[src/rtl/spi_pkg.sv]
// Definitions shared by both ends of the SPI configuration link.
// Frame length is shared with the receiver.
package spi_pkg;

  localparam int SPI_FRAME_BITS = 96;
  localparam int SPI_GAP_CYCLES = 4;

  typedef enum logic [1:0] {
    IDLE,
    SHIFT,
    GAP
  } spi_tx_state_t;

endpackage

[src/rtl/spi_frame_tx_if.sv]
// Parallel frame handshake into the SPI transmitter.
// The master offers a frame; the slave accepts it with frame_ready.
interface spi_frame_tx_if
  import spi_pkg::*;
#(
  parameter int FRAME_BITS = SPI_FRAME_BITS
);

  logic [FRAME_BITS-1:0] frame_data;
  logic                  frame_valid;
  logic                  frame_ready;

  modport master (
    output frame_data,
    output frame_valid,
    input  frame_ready
  );

  modport slave (
    input  frame_data,
    input  frame_valid,
    output frame_ready
  );

endinterface

[src/rtl/spi_frame_tx.sv]
// Serialises one parallel configuration frame MSB-first on mosi, framed by active-low nss,
// with a minimum inter-frame gap. All outputs are registered.
module spi_frame_tx
  import spi_pkg::*;
#(
  parameter int FRAME_BITS = SPI_FRAME_BITS,
  parameter int GAP_CYCLES = SPI_GAP_CYCLES,
  parameter int CNT_W      = $clog2(FRAME_BITS + GAP_CYCLES)
) (
  input  logic          clk,
  input  logic          rst_n,
  spi_frame_tx_if.slave frm,
  output logic          busy,
  output logic          done,
  output logic          nss,
  output logic          mosi
);

  localparam logic [CNT_W-1:0] LAST_BIT = CNT_W'(FRAME_BITS - 1);
  localparam logic [CNT_W-1:0] LAST_GAP = CNT_W'(GAP_CYCLES - 1);

  spi_tx_state_t         state_q, state_d;
  logic [FRAME_BITS-1:0] shift_q, shift_d;
  logic [CNT_W-1:0]      cnt_q, cnt_d;
  logic                  nss_q, nss_d;
  logic                  mosi_q, mosi_d;
  logic                  ready_q, ready_d;
  logic                  busy_q, busy_d;
  logic                  done_q, done_d;

  always_ff @(posedge clk or negedge rst_n) begin
    if (!rst_n) begin
      state_q <= IDLE;
      shift_q <= '0;
      cnt_q   <= '0;
      nss_q   <= 1'b1;
      mosi_q  <= 1'b0;
      ready_q <= 1'b1;
      busy_q  <= 1'b0;
      done_q  <= 1'b0;
    end else begin
      state_q <= state_d;
      shift_q <= shift_d;
      cnt_q   <= cnt_d;
      nss_q   <= nss_d;
      mosi_q  <= mosi_d;
      ready_q <= ready_d;
      busy_q  <= busy_d;
      done_q  <= done_d;
    end
  end

  // Accept uses the registered ready, so a frame offered on the GAP->IDLE edge waits one cycle.
  always_comb begin
    state_d = state_q;
    unique case (state_q)
      IDLE:    if (frm.frame_valid && ready_q) state_d = SHIFT;
      SHIFT:   if (cnt_q == LAST_BIT) state_d = GAP;
      GAP:     if (cnt_q == LAST_GAP) state_d = IDLE;
      default: state_d = IDLE;
    endcase
  end

  always_comb begin
    shift_d = shift_q;
    cnt_d   = cnt_q;
    nss_d   = 1'b1;
    mosi_d  = 1'b0;
    done_d  = 1'b0;
    ready_d = (state_d == IDLE);
    busy_d  = (state_d != IDLE);
    case (state_q)
      IDLE: begin
        if (state_d == SHIFT) begin
          shift_d = frm.frame_data;
          cnt_d   = '0;
          nss_d   = 1'b0;
          mosi_d  = frm.frame_data[FRAME_BITS-1];
        end
      end
      SHIFT: begin
        if (state_d == GAP) begin
          shift_d = '0;
          cnt_d   = '0;
          done_d  = 1'b1;
        end else begin
          // The MSB is the bit on the wire now; the one below it goes out next.
          shift_d = shift_q << 1;
          cnt_d   = cnt_q + CNT_W'(1);
          nss_d   = 1'b0;
          mosi_d  = shift_q[FRAME_BITS-2];
        end
      end
      GAP: begin
        cnt_d = (state_d == IDLE) ? '0 : cnt_q + CNT_W'(1);
      end
      default: begin
      end
    endcase
  end

  assign frm.frame_ready = ready_q;
  assign busy            = busy_q;
  assign done            = done_q;
  assign nss             = nss_q;
  assign mosi            = mosi_q;

endmodule

[src/flat_wrapper.sv]
// flat-port wrapper written by rule: the top's interface ports become plain ports
module spi_frame_tx_flat import spi_pkg::*;
#(
  parameter int FRAME_BITS = SPI_FRAME_BITS,
  parameter int GAP_CYCLES = SPI_GAP_CYCLES,
  parameter int CNT_W      = $clog2(FRAME_BITS + GAP_CYCLES)
)
  (clk, rst_n, busy, done, nss, mosi, frm_frame_data, frm_frame_valid, frm_frame_ready);
  spi_frame_tx_if #(.FRAME_BITS(FRAME_BITS)) frm_i ();
  input  logic clk;
  input  logic rst_n;
  output logic busy;
  output logic done;
  output logic nss;
  output logic mosi;
  input wire logic [$bits(frm_i.frame_data)-1:0] frm_frame_data;
  input wire logic [$bits(frm_i.frame_valid)-1:0] frm_frame_valid;
  output wire logic [$bits(frm_i.frame_ready)-1:0] frm_frame_ready;
  assign frm_i.frame_data = frm_frame_data;
  assign frm_i.frame_valid = frm_frame_valid;
  assign frm_frame_ready = frm_i.frame_ready;
  spi_frame_tx #(.FRAME_BITS(FRAME_BITS), .GAP_CYCLES(GAP_CYCLES), .CNT_W(CNT_W)) u_core (.clk(clk), .rst_n(rst_n), .frm(frm_i), .busy(busy), .done(done), .nss(nss), .mosi(mosi));
endmodule
[config.mk]
export PLATFORM = asap7
export DESIGN_NAME = spi_frame_tx_flat
export DESIGN_NICKNAME = d
export VERILOG_FILES = /design/src/rtl/spi_pkg.sv /design/src/rtl/spi_frame_tx_if.sv /design/src/rtl/spi_frame_tx.sv /design/src/flat_wrapper.sv
export SDC_FILE = /design/constraint.sdc
export NUM_CORES = 1
export LEC_CHECK = 0
export BUFFER_PORTS_ARGS = -buffer_cell BUFx2_ASAP7_75t_R
export CAP_MARGIN = 15
export CORE_MARGIN = 3
export CORE_UTILIZATION = 57
export CORNER = WC
export DETAILED_ROUTE_END_ITERATION = 6
export GPL_TIMING_DRIVEN = 0
export MAX_ROUTING_LAYER = M5
export PLACE_DENSITY_LB_ADDON = 0.2
export SYNTH_ARGS = -nofsm -noshare
export SYNTH_HDL_FRONTEND = slang
export SYNTH_SLANG_ARGS = --single-unit
[constraint.sdc]
# times in ps, capacitances in fF
create_clock -name clk -period 500 [get_ports clk]
set_input_delay 50 -clock clk [delete_from_list [all_inputs] [get_ports clk]]
set_output_delay 50 -clock clk [all_outputs]
set_load 5 [all_outputs]
* After elaboration in Yosys (flattened, before gate mapping)
Index checks and enable logic that the tools add are counted.
** Storage, ports and cells
- Bits of input ports :: 99
- Memory bits (writable) :: 0
- Logic and storage cells :: 42
- Memory bits (read-only) :: 0
- Memories kept :: 0
- Bits in registers :: 109
- Latch bits :: 0
- Output and inout bits :: 5
** Cells by class
- Equality and inequality tests :: 7
- Shifts and indexed selects :: 0
- Bitwise gates (word level) :: 0
- Add/sub/neg operators :: 1
- $lt $le $gt $ge :: 0
- Divide/modulo/power cells :: 0
- Reduce and logical (&&, ||, !) cells :: 8
- $mul :: 0
- Mux-type cells :: 18
** Operator list (number)
- $mux W95 :: 2
- $pmux W95 S2 :: 1
- $mux W7 :: 3
- $pmux W7 S3 :: 1
- $add A7 B1 Y7 const B :: 1
- $eq A7 B2 Y1 const B :: 1
- $eq A7 B7 Y1 const B :: 1
- $mux W2 :: 3
- $pmux W2 S3 :: 1
- $mux W1 :: 5
- $eq A2 B1 Y1 const B :: 2
- $eq A2 B2 Y1 const B :: 2
- $logic_not A2 Y1 :: 2
- $pmux W1 S2 :: 2
- $reduce_and A2 Y1 :: 2
- $reduce_bool A2 Y1 :: 2
- $reduce_bool A3 Y1 :: 1
- $ne A2 B1 Y1 const B :: 1
- $logic_and A1 B1 Y1 :: 1

* Longest topological paths before layout
Gate-level depths: netlist of run 1.
- Depth in word-level cells :: 6
- Gate-level depth with buffers :: 7
- Mapped depth without buffers :: 5

* Worst setup path before layout of run 1
OpenSTA, ideal clock, no wires.
- Path kind :: reg-to-reg
- Start :: register u_core.cnt_q[1]
- End :: register u_core.cnt_q[6]
- Clock period less this slack :: 423.4 ps
- Required time :: 489.1 ps
- Setup time :: 10.9 ps
- Path slack :: 76.6 ps
- Data arrival time :: 412.5 ps
- Cell stages (with the launch flop) :: 7
- Cells stage by stage :: DFFASRHQNx1 OR5x1 NOR3x1 OAI22x1 OR2x2 OA211x2 BUFx3
** Between the ends
- Cells in the longest elaborated chain, start to end :: 6
- Elaborated cells between the ends (all ways) :: 14
- Those cells by class :: add/sub: 1; eq/ne: 5; mux: 6; reduce/logical: 2
** RTL lines
- from (decl) :: RTL line spi_frame_tx.sv:24 : logic [CNT_W-1:0] cnt_q, cnt_d;
- from (signal assigned) :: RTL line spi_frame_tx.sv:44 : cnt_q <= cnt_d;
- $eq A7 B2 Y1 / $eq A7 B7 Y1 (equally long branches) :: RTL line spi_frame_tx.sv:59, spi_frame_tx.sv:58
- $mux W2 (on tied branches) :: RTL line spi_frame_tx.sv:59, spi_frame_tx.sv:58
- $pmux W2 S3 :: RTL line spi_frame_tx.sv:56 : unique case (state_q)
- $eq A2 B2 Y1 (tied with other cells) :: RTL line spi_frame_tx.sv:82 : if (state_d == GAP) begin
- $mux W7 (tied with other cells) :: RTL line spi_frame_tx.sv:82
- $pmux W7 S3 / $reduce_and A2 Y1 (equally long branches)
Parallel ways exist; a longest one is shown, timed or not.
A chain may end at the register's enable or synchronous reset.

* Worst setup path in the final report of run 1
- Start :: register u_core.cnt_q[4]
- End :: register u_core.shift_q[44]
** Between the ends
- Cells in the longest elaborated chain, start to end :: 6
- Elaborated cells between the ends (all ways) :: 11
- Those cells by class :: eq/ne: 5; mux: 5; reduce/logical: 1
** RTL lines
- $eq A7 B2 Y1 / $eq A7 B7 Y1 (equally long branches) :: RTL line spi_frame_tx.sv:59, spi_frame_tx.sv:58
- $mux W2 (on tied branches) :: RTL line spi_frame_tx.sv:59, spi_frame_tx.sv:58
- $pmux W2 S3 * :: RTL line spi_frame_tx.sv:56
- $eq A2 B2 Y1 / $eq A2 B1 Y1 (equally long branches) :: RTL line spi_frame_tx.sv:82, spi_frame_tx.sv:74
- $mux W95 / $ne A2 B1 Y1 (equally long branches)
- $pmux W95 S2 / $reduce_and A2 Y1 (equally long branches)
- to (signal assigned) :: RTL line spi_frame_tx.sv:43 : shift_q <= shift_d;
- to (decl) :: RTL line spi_frame_tx.sv:23 : logic [FRAME_BITS-1:0] shift_q, shift_d;
Mark *: on every way between the ends. The rest lies on a longest branch, timed or not.

==> results of run 1 <==
-- stage by stage --
step	utilization (%)	setup WS (ps)
after floorplan	-	76.6
after global routing	71.5	6.57
after detailed placement	69.9	34.0
after CTS	71.4	25.9
after global placement	69.2	12.3
final	71.5	27.7
-- final cells by class --
cell class | instances | area share [%]
flip-flops and latches | 109 | 41.9
multi-input cells | 333 | 35.6
repair buffers | 110 | 8.92
tie cells | 109 | 4.84
plain buffers | 42 | 3.53
well taps | 86 | 2.54
clock buffers | 15 | 1.82
inverters | 18 | 0.799
-- synthesized netlist by cell type, types with 3 or more instances --
cell type / n / share of area, %
OA211x2: 95 / 14
NAND2x1: 98 / 11
NOR2x1: 6 / 0.65
DFFASRHQNx1: 109 / 51
OR3x1: 5 / 0.54
AO21x1: 8 / 0.87
BUFx6f: 5 / 0.90
BUFx2: 33 / 3.0
AOI21x1: 94 / 14
OR2x2: 5 / 0.54
AND4x1: 3 / 0.38
INVx1: 18 / 0.97
AND3x1: 6 / 0.65
BUFx3: 4 / 0.43
-- state kept, by name (all words and copies together), names as in the netlist --
register and flops:
u_core.shift_q 95, u_core.cnt_q 7, u_core.state_q 2, u_core.busy 1, u_core.done 1, u_core.frm.frame_ready 1
u_core.mosi 1, u_core.nss 1
-- where the power goes --
group	internal, mW	switching [mW]
Combinational	0.00993	0.0128
Clock	0.0507	0.0594
Sequential	0.138	0
-- layout by cell type (no fill, tap or decap) --
cell / n
BUFx2: 142
DFFASRHQNx1: 109
TIEHIx1: 109
NAND2x1: 98
OA211x2: 95
AOI21x1: 94
INVx1: 18
BUFx4: 9
AO21x1: 8
NOR2x1: 6
AND3x1: 6
OR2x2: 5
OR3x1: 5
BUFx6f: 5
BUFx3: 4
AND4x1: 3
BUFx8: 3
OR5x1: 2
AND2x2: 2
OAI21x1: 2
NOR3x1: 2
BUFx24: 2
AO21x2: 1
AO22x1: 1
OAI22x1: 1
AO221x1: 1
OA21x2: 1
BUFx10: 1
BUFx5: 1
-- timing repair --
item,4_1_cts,5_1_grt
hold buffers,4,1
hold endpoints to repair,19,9
setup buffers,0,0
-- layer usage --
layer / global-route usage, % / share of wire [%] / routed length (um) / up-vias
M7: - / 0 / 0 / -
M6: - / 0 / 0 / 0
M5: 3.50 / 7.6 / 131 / 0
M4: 2.65 / 11 / 193 / 71
M3: 12.5 / 48 / 826 / 359
M2: 13.3 / 34 / 583 / 3138
M1: - / - / - / 2127
-- final timing paths --
kind / from / endpoint / cells past startpoint
max: u_core.cnt_q[4]$_DFFE_PN0P_ / u_core.shift_q[44]$_DFFE_PN0P_ / 7
max reg2reg: u_core.cnt_q[4]$_DFFE_PN0P_ / u_core.shift_q[44]$_DFFE_PN0P_ / 7
max in group asynchronous: rst_n / u_core.frm.frame_ready$_DFF_PN1_ / 4
min: frm_frame_data[95] / u_core.mosi$_DFF_PN0_ / 3
min reg2reg: u_core.shift_q[24]$_DFFE_PN0P_ / u_core.shift_q[24]$_DFFE_PN0P_ / 1
min in group asynchronous: rst_n / u_core.shift_q[51]$_DFFE_PN0P_ / 4
-- worst reg2reg max path, stage by stage (launching register included) --
cell         delay (ps)
DFFASRHQNx1         121
OR5x1                76
NOR2x1               32
AO21x2               58
BUFx6f               41
BUFx6f               38
OA211x2              53
AOI21x1              22
-- kinds of logic (layout without fill, tap and decap cells) --
logic type	after synthesis	after routing	share of synthesized area, %
other cells	1	109	0.0542
flops	109	109	51.2
buf+inv	60	185	5.29
compound gates	204	204	29.2
simple gates	129	129	14.3
==> flow_summary.yaml, run 1 <==
status:
  status: "finished, final reports clean"
global_routing:
  grt_use_total_pct: 8.49
  overflow: 0
  grt_max_degree: 49
  grt_pass1_vias: 5462
  grt_pass1_wl_um: 2760
worst_setup_path:
  ff2ff_setup_slack_ps: 28
  end_kind: "register"
  path_class: "register to register"
  arrival_ps: 537
  path_common_cell: "BUFx6f"
  critPathMaxFanout: 10
  slowest_stage: "DFFASRHQNx1"
  cpPeakStageDelay_ps: 121
  path_buf_inv: 2
  cp_top_family: "compound AO/OA/AOI/OAI gates"
  required_ps: 565
  cp_cell_sequence: "OR5x1 > NOR2x1 > AO21x2 > BUFx6f > BUFx6f > OA211x2 > AOI21x1"
  critPathLaunchType: "register"
final_layout:
  fillers: 691
  stdcell_area_um2: 98.6
  instances_no_fill: 822
  drive_above_1_share_pct: 36.8
  syn_to_final_growth_pct: 22.1
  nNetsFinal: 831
  ff_latch_area_um2: 41.3
  multi_input_area_um2: 35.1
  antennaDiodeCount: 0
synthesis:
  synth_warnings: 1
  synth_seq_cells: 109
  synth_flop_cell: "DFFASRHQNx1"
  synthArstFlopShare_pct: 100
  postSynthAreaPerCell_um2: 0.161
  netlist_area_um2: 80.8
  synthCells: 503
  synth_cell_types: 24
  yosysSeqAreaShare_pct: 51.2
timing:
  hold_ws_ps: 6.22
  drv_slew: 0
  max_slew_margin_pct: 61.3
  rsz0062_at_grt: "no"
  setup_viol: 0
  finalCritPeriodShare_pct: 94.5
  skew_ps: 6.31
  finalCriticalPeriod_ps: 472
  tns_ps: 0
  max_freq_mhz: 2120
  tightest_slew_ps: 124
  finalHoldViolations: 0
clock_tree:
  cts_tree: "built"
  clkSinkCount: 109
  cts_buffers: 9
  clk_root_buffer_cell: "BUFx4"
  clockBufferDepth: 2
  htree_levels: 3
  post_cts_resized: 0
  clkLatencyLatePin_ps: 96
  cts.clk_slew.worst_paths_ps: 42
route:
  drtAntennaViolNets: 0
  drcViolationCount: 0
  drtIter0Drc: 159
  wl_per_cell_um: 2.11
  via_count: 5695
  via_per_inst: 6.93
  wirelength_um: 1730
  dr.pass1.iters: 4
placement:
  dp_hpwl_um: 1360
  gp_congestion: 0.568
  dp_cells: 802
  port-buffer-count: 103
  dpl_cell_area_um2: 96.4
floorplan:
  initial_core_util_pct: 58.6
  die-area_um2: 321
  core_um2: 138
  placementRows: 43
  die_height_um: 17.9
  fp.dieW_um: 17.9
  pin_count: 104
pwr:
  p_leak_nw: 1060
  power.density_nw_per_um2: 2760
  design_power_total_uw: 272
  ir_worst_vdd_mv: 1.44
hold_path:
  hold_path.class: "input port to register"
run:
  cap_violations: 0
Note: power is estimated with default switching activity, not from simulation.
==> run 2: changes to the inputs <==
- CORE_UTILIZATION: 57 -> 45
==> run 2 against run 1 <==
Combinational power rose by 5%. Critical path depth decreased by 1. Via count up 1.2%. Sequential share of layout area shrank 0.42 points. Count of clock-buffer cells in the layout fell by 4. Global-route usage down 1.0 points. Highest routed layer unchanged. Die area is 17% higher. Wire length rose by 3.9%. Design area up 1.0%. Fmax fell by 2.3%. Clock power hardly changed. Final cell count rose by 2.7%.
==> flow_summary.yaml, run 2 (synthesis gave the netlist of run 1 again) <==
worst_setup_path:
  slowest_stage: "DFFASRHQNx1"
  end_kind: "register"
  arrival_ps: 551
  cp_cell_sequence: "NAND2x1 > BUFx3 > BUFx2 > NAND2x1 > OA211x2 > AOI21x1"
  path_class: "register to register"
  path_buf_inv: 2
  critPathLaunchType: "register"
  required_ps: 568
  critPathMaxFanout: 10
  ff2ff_setup_slack_ps: 17
  cpPeakStageDelay_ps: 131
  cp_top_family: "buffers and inverters"
  worstReg2RegStart: "u_core.state_q[1]$_DFF_PN0_"
  path_common_cell: "NAND2x1"
  reg2reg_depth: 6
  reg2reg_to: "u_core.shift_q[2]$_DFFE_PN0P_"
timing:
  finalHoldViolations: 0
  max_slew_margin_pct: 62.2
  finalCriticalPeriod_ps: 483
  tightest_slew_ps: 121
  rsz0062_at_grt: "no"
  max_freq_mhz: 2070
  setup_viol: 0
  tns_ps: 0
  drv_slew: 0
  finalCritPeriodShare_pct: 96.7
  skew_ps: 8.17
floorplan:
  die_height_um: 19.4
  initial_core_util_pct: 46.7
  placementRows: 48
  die-area_um2: 376
  core_um2: 173
  fp.dieW_um: 19.4
  pin_count: 104
route:
  drtAntennaViolNets: 0
  m4WireLength_um: 180
  dr.pass1.iters: 4
  via_per_inst: 6.83
  top_layer_used: "M5"
  m2Wirelength_um: 654
  drtIter0Drc: 188
  route.m3.wl_um: 852
  wl_per_cell_um: 2.14
  wirelength_um: 1800
  via_count: 5766
  drcViolationCount: 0
global_routing:
  grt_use_total_pct: 7.47
  grt_pass1_wl_um: 2850
  grt_max_degree: 50
  overflow: 0
  grt_pass1_vias: 5506
final_layout:
  final_cell_mix: "BUFx2, DFFASRHQNx1, TIEHIx1"
  top_regs: "u_core.shift_q (95), u_core.cnt_q (7), u_core.state_q (2)"
  antennaDiodeCount: 0
  final_common_cell: "BUFx2"
  top_register: "u_core.shift_q"
  largest_reg_flops: 95
  nNetsFinal: 842
  syn_to_final_growth_pct: 23.3
  fillers: 898
  drive_above_1_share_pct: 37.8
clock_tree:
  clkLatencyLatePin_ps: 99
  clk_root_buffer_cell: "BUFx4"
  clkSinkCount: 109
  cts.clk_slew.worst_paths_ps: 48
  clockBufferDepth: 2
  cts_tree: "built"
  htree_levels: 3
  cts_setup_buffers: 0
  cts_buffers: 9
placement:
  gp_congestion: 0.625
  dp_hpwl_um: 1370
  port-buffer-count: 103
pwr:
  p_leak_nw: 1070
  design_power_total_uw: 270
  ir_worst_vdd_mv: 1.19
  power.density_nw_per_um2: 2710
run:
  cap_violations: 0
hold_path:
  hold_path.class: "input port to register"
  min_from: "frm_frame_data[84]"
  whs_path_depth: 4
  whs_endpoint: "u_core.shift_q[84]$_DFFE_PN0P_"
status:
  status: "finished, final reports clean"
==> run 2: final cells by class <==
type / instances / area (um^2) / area share (%)
multi-input cells: 333 / 35.1 / 35.3
repair buffers: 121 / 9.59 / 9.63
clock buffers: 11 / 1.33 / 1.33
flip-flops and latches: 109 / 41.3 / 41.5
well taps: 96 / 2.80 / 2.81
plain buffers: 42 / 3.48 / 3.50
inverters: 18 / 0.787 / 0.791
clock inverters: 5 / 0.379 / 0.381
tie cells: 109 / 4.77 / 4.79
==> run 2: metrics by stage <==
step           util (%)  cells  hold slack (ps)  instance area [um^2]  setup WS [ps]
2_1_floorplan         -    611             7.16                  85.5           76.6
3_3_place_gp       55.4    810             81.2                  95.8          -2.95
3_5_place_dp       56.0    812             58.7                  96.7           25.4
4_1_cts            57.2    835            0.186                  98.9           16.2
5_1_grt            57.6    844            0.142                  99.6          0.974
6_report           57.6    844             5.44                  99.6           16.7
==> run 2: timing repair <==
item	in CTS	in global routing
hold buffers	7	9
resized for setup	0	0
hold endpoints to repair	20	9
==> run 2: how the worst max path moves through the flow <==
stage	startpoint	endpoint	cells past startpoint
2_1_floorplan	u_core.cnt_q[1]$_DFFE_PN0P_	u_core.cnt_q[6]$_DFFE_PN0P_	6
3_3_place_gp	rst_n	u_core.frm.frame_ready$_DFF_PN1_	1
3_5_place_dp	u_core.state_q[1]$_DFF_PN0_	u_core.shift_q[3]$_DFFE_PN0P_	6
4_1_cts	u_core.state_q[1]$_DFF_PN0_	u_core.shift_q[3]$_DFFE_PN0P_	6
5_1_grt	u_core.state_q[1]$_DFF_PN0_	u_core.shift_q[38]$_DFFE_PN0P_	6
6_report	u_core.state_q[1]$_DFF_PN0_	u_core.shift_q[2]$_DFFE_PN0P_	6
==> run 2: layer usage <==
layer	global-route usage, %	vias to the layer above
M1	-	2150
M2	12.1	3248
M3	10.7	296
M4	2.57	72
M5	2.95	0
M6	-	0
M7	-	-
==> run 2: worst reg2reg max path, stage by stage (launching register included) <==
cell and delay [ps]:
DFFASRHQNx1 131, NAND2x1 72, BUFx3 68, BUFx2 72, NAND2x1 27, OA211x2 62
AOI21x1 20
==> run 2: power by group <==
part           internal, mW  total (mW)  leakage, nW  switching [mW]
registers             0.138       0.138          262               0
logic                0.0108      0.0247          781          0.0131
clock network        0.0421       0.107         29.0          0.0649
==> run 3: changes to the inputs <==
- BUFFER_PORTS_ARGS: -buffer_cell BUFx2_ASAP7_75t_R -> -buffer_cell BUFx4_ASAP7_75t_R
- RECOVER_POWER: unset -> 25
==> run 3 against run 2 <==
The flow now finishes with violations (max-slew violations). Sequential share of layout area decreased by 0.63 points. Fmax increased by 0.34%. Worst setup slack improved by 1.6 ps. Die area unchanged. Final cell count decreased by 1.3%. Largest power group unchanged.
==> flow_summary.yaml, run 3 (synthesis gave the netlist of run 1 again) <==
global_routing:
  overflow: 0
  grt.m3_usage_pct: 10.7
  grt_pass1_vias: 5577
  grtUsagem2_pct: 12.2
  grt-busiest-layer: "M2"
  grt_pass1_wl_um: 2840
  grt_use_total_pct: 7.41
  grt_max_degree: 50
  grtUsagem4_pct: 2.23
floorplan:
  fp.dieW_um: 19.4
  initial_core_util_pct: 46.7
  core_um2: 173
  placementRows: 48
  die_height_um: 19.4
  pin_count: 104
  die-area_um2: 376
timing:
  finalHoldViolations: 0
  drv_slew: 50
  worst_slack_ps: 18.3
  finalCritPeriodShare_pct: 96.3
  tightest_slew_ps: 346
  rsz0062_at_grt: "no"
  finalCriticalPeriod_ps: 482
  skew_ps: 6.91
  max_freq_mhz: 2080
  tns_ps: 0
  max_slew_margin_pct: -8.18
  setup_viol: 0
  hold_ws_ps: 17.9
worst_setup_path:
  required_ps: 565
  path_buf_inv: 2
  critPathMaxFanout: 10
  end_kind: "register"
  cp_cell_sequence: "NAND2x1 > BUFx3 > BUFx2 > NAND2x1 > OA211x2 > AOI21x1"
  cp_top_family: "buffers and inverters"
  cpPeakStageDelay_ps: 131
  arrival_ps: 547
  critPathLaunchType: "register"
  path_common_cell: "NAND2x1"
  slowest_stage: "DFFASRHQNx1"
  path_class: "register to register"
clock_tree:
  postCtsHoldBufs: 5
  cts.clk_slew.worst_paths_ps: 45
  clockBufferDepth: 2
  cts_buffers: 9
  cts_setup_buffers: 0
  cts_tree: "built"
  clkLatencyLatePin_ps: 97
  post_cts_resized: 0
  clk_root_buffer_cell: "BUFx4"
  clkSinkCount: 109
  htree_levels: 3
route:
  drtIter0Drc: 134
  wl_per_cell_um: 2.15
  via_count: 5707
  drcViolationCount: 0
  drtAntennaViolNets: 0
  dr.pass1.iters: 4
  via_per_inst: 6.85
  wirelength_um: 1790
placement:
  dp_hpwl_um: 1400
  dpl_cell_area_um2: 99.6
  gp_congestion: 0.627
  port-buffer-count: 103
  dp_cells: 812
  pre_cts_ws_ps: 24.5
final_layout:
  final_common_cell: "BUFx4"
  final_cell_mix: "BUFx4, DFFASRHQNx1, TIEHIx1"
  fillers: 898
  nNetsFinal: 831
  multi_input_area_um2: 35.1
  top_regs: "u_core.shift_q (95), u_core.cnt_q (7), u_core.state_q (2)"
  largest_reg_flops: 95
  syn_to_final_growth_pct: 25.2
  antennaDiodeCount: 0
  drive_above_1_share_pct: 36.9
  instances_no_fill: 833
  top_register: "u_core.shift_q"
  ff_latch_area_um2: 41.3
  fin_util_pct: 58.5
  stdcell_area_um2: 101
status:
  status: "finished, violations left"
  violations: "max-slew violations"
pwr:
  p_leak_nw: 1120
  power.density_nw_per_um2: 2750
  design_power_total_uw: 278
  ir_worst_vdd_mv: 1.39
run:
  cap_violations: 0
hold_path:
  hold_path.class: "input port to register"
run 3: cell types whose count changed in the layout (fill, tap and decap cells not counted):
cell / previous run / this run
INVx3: 4 / 2
BUFx5: 1 / 0
BUFx24: 2 / 0
INVx5: 0 / 1
BUFx8: 0 / 1
BUFx4: 9 / 111
BUFx2: 151 / 41
run 3: final cells by class:
class                      count  share of cell area (%)
clock buffer                  12                    1.49
clock inverter                 4                   0.332
sequential                   109                    40.9
tie                          109                    4.71
buffer                        42                    3.45
inverter                      18                   0.779
tap                           96                    2.77
multi-input combinational    333                    34.7
timing repair buffer         110                    10.9
run 3: path summary, 6_finish.rpt:
check	slack (ps)	cells after the start	from	endpoint
setup / recovery	18	6	u_core.state_q[1]$_DFF_PN0_	u_core.shift_q[35]$_DFFE_PN0P_
hold / removal	18	3	frm_frame_data[95]	u_core.mosi$_DFF_PN0_
setup reg to reg	18	6	u_core.state_q[1]$_DFF_PN0_	u_core.shift_q[35]$_DFFE_PN0P_
hold reg to reg	81	1	u_core.shift_q[44]$_DFFE_PN0P_	u_core.shift_q[44]$_DFFE_PN0P_
max in group asynchronous	316	4	rst_n	u_core.shift_q[33]$_DFFE_PN0P_
min in group asynchronous	58	4	rst_n	u_core.shift_q[49]$_DFFE_PN0P_
run 3: report_power, final:
part | switching (mW) | internal (mW)
logic | 0.0128 | 0.0142
clock network | 0.0651 | 0.0471
registers | 0 | 0.138
run 3: per-layer routing:
layer  part of all wire, %  wire length, um
M4                     9.3              167
M2                      37              667
M3                      46              824
M5                     7.4              132
M7                       0                0
M6                       0                0
run 3: tightest hold or removal path, delay by kind of cell:
kind	cells	cell delay [ps]
buffers and inverters	2	62
AOI/OAI and AO/OA	1	31
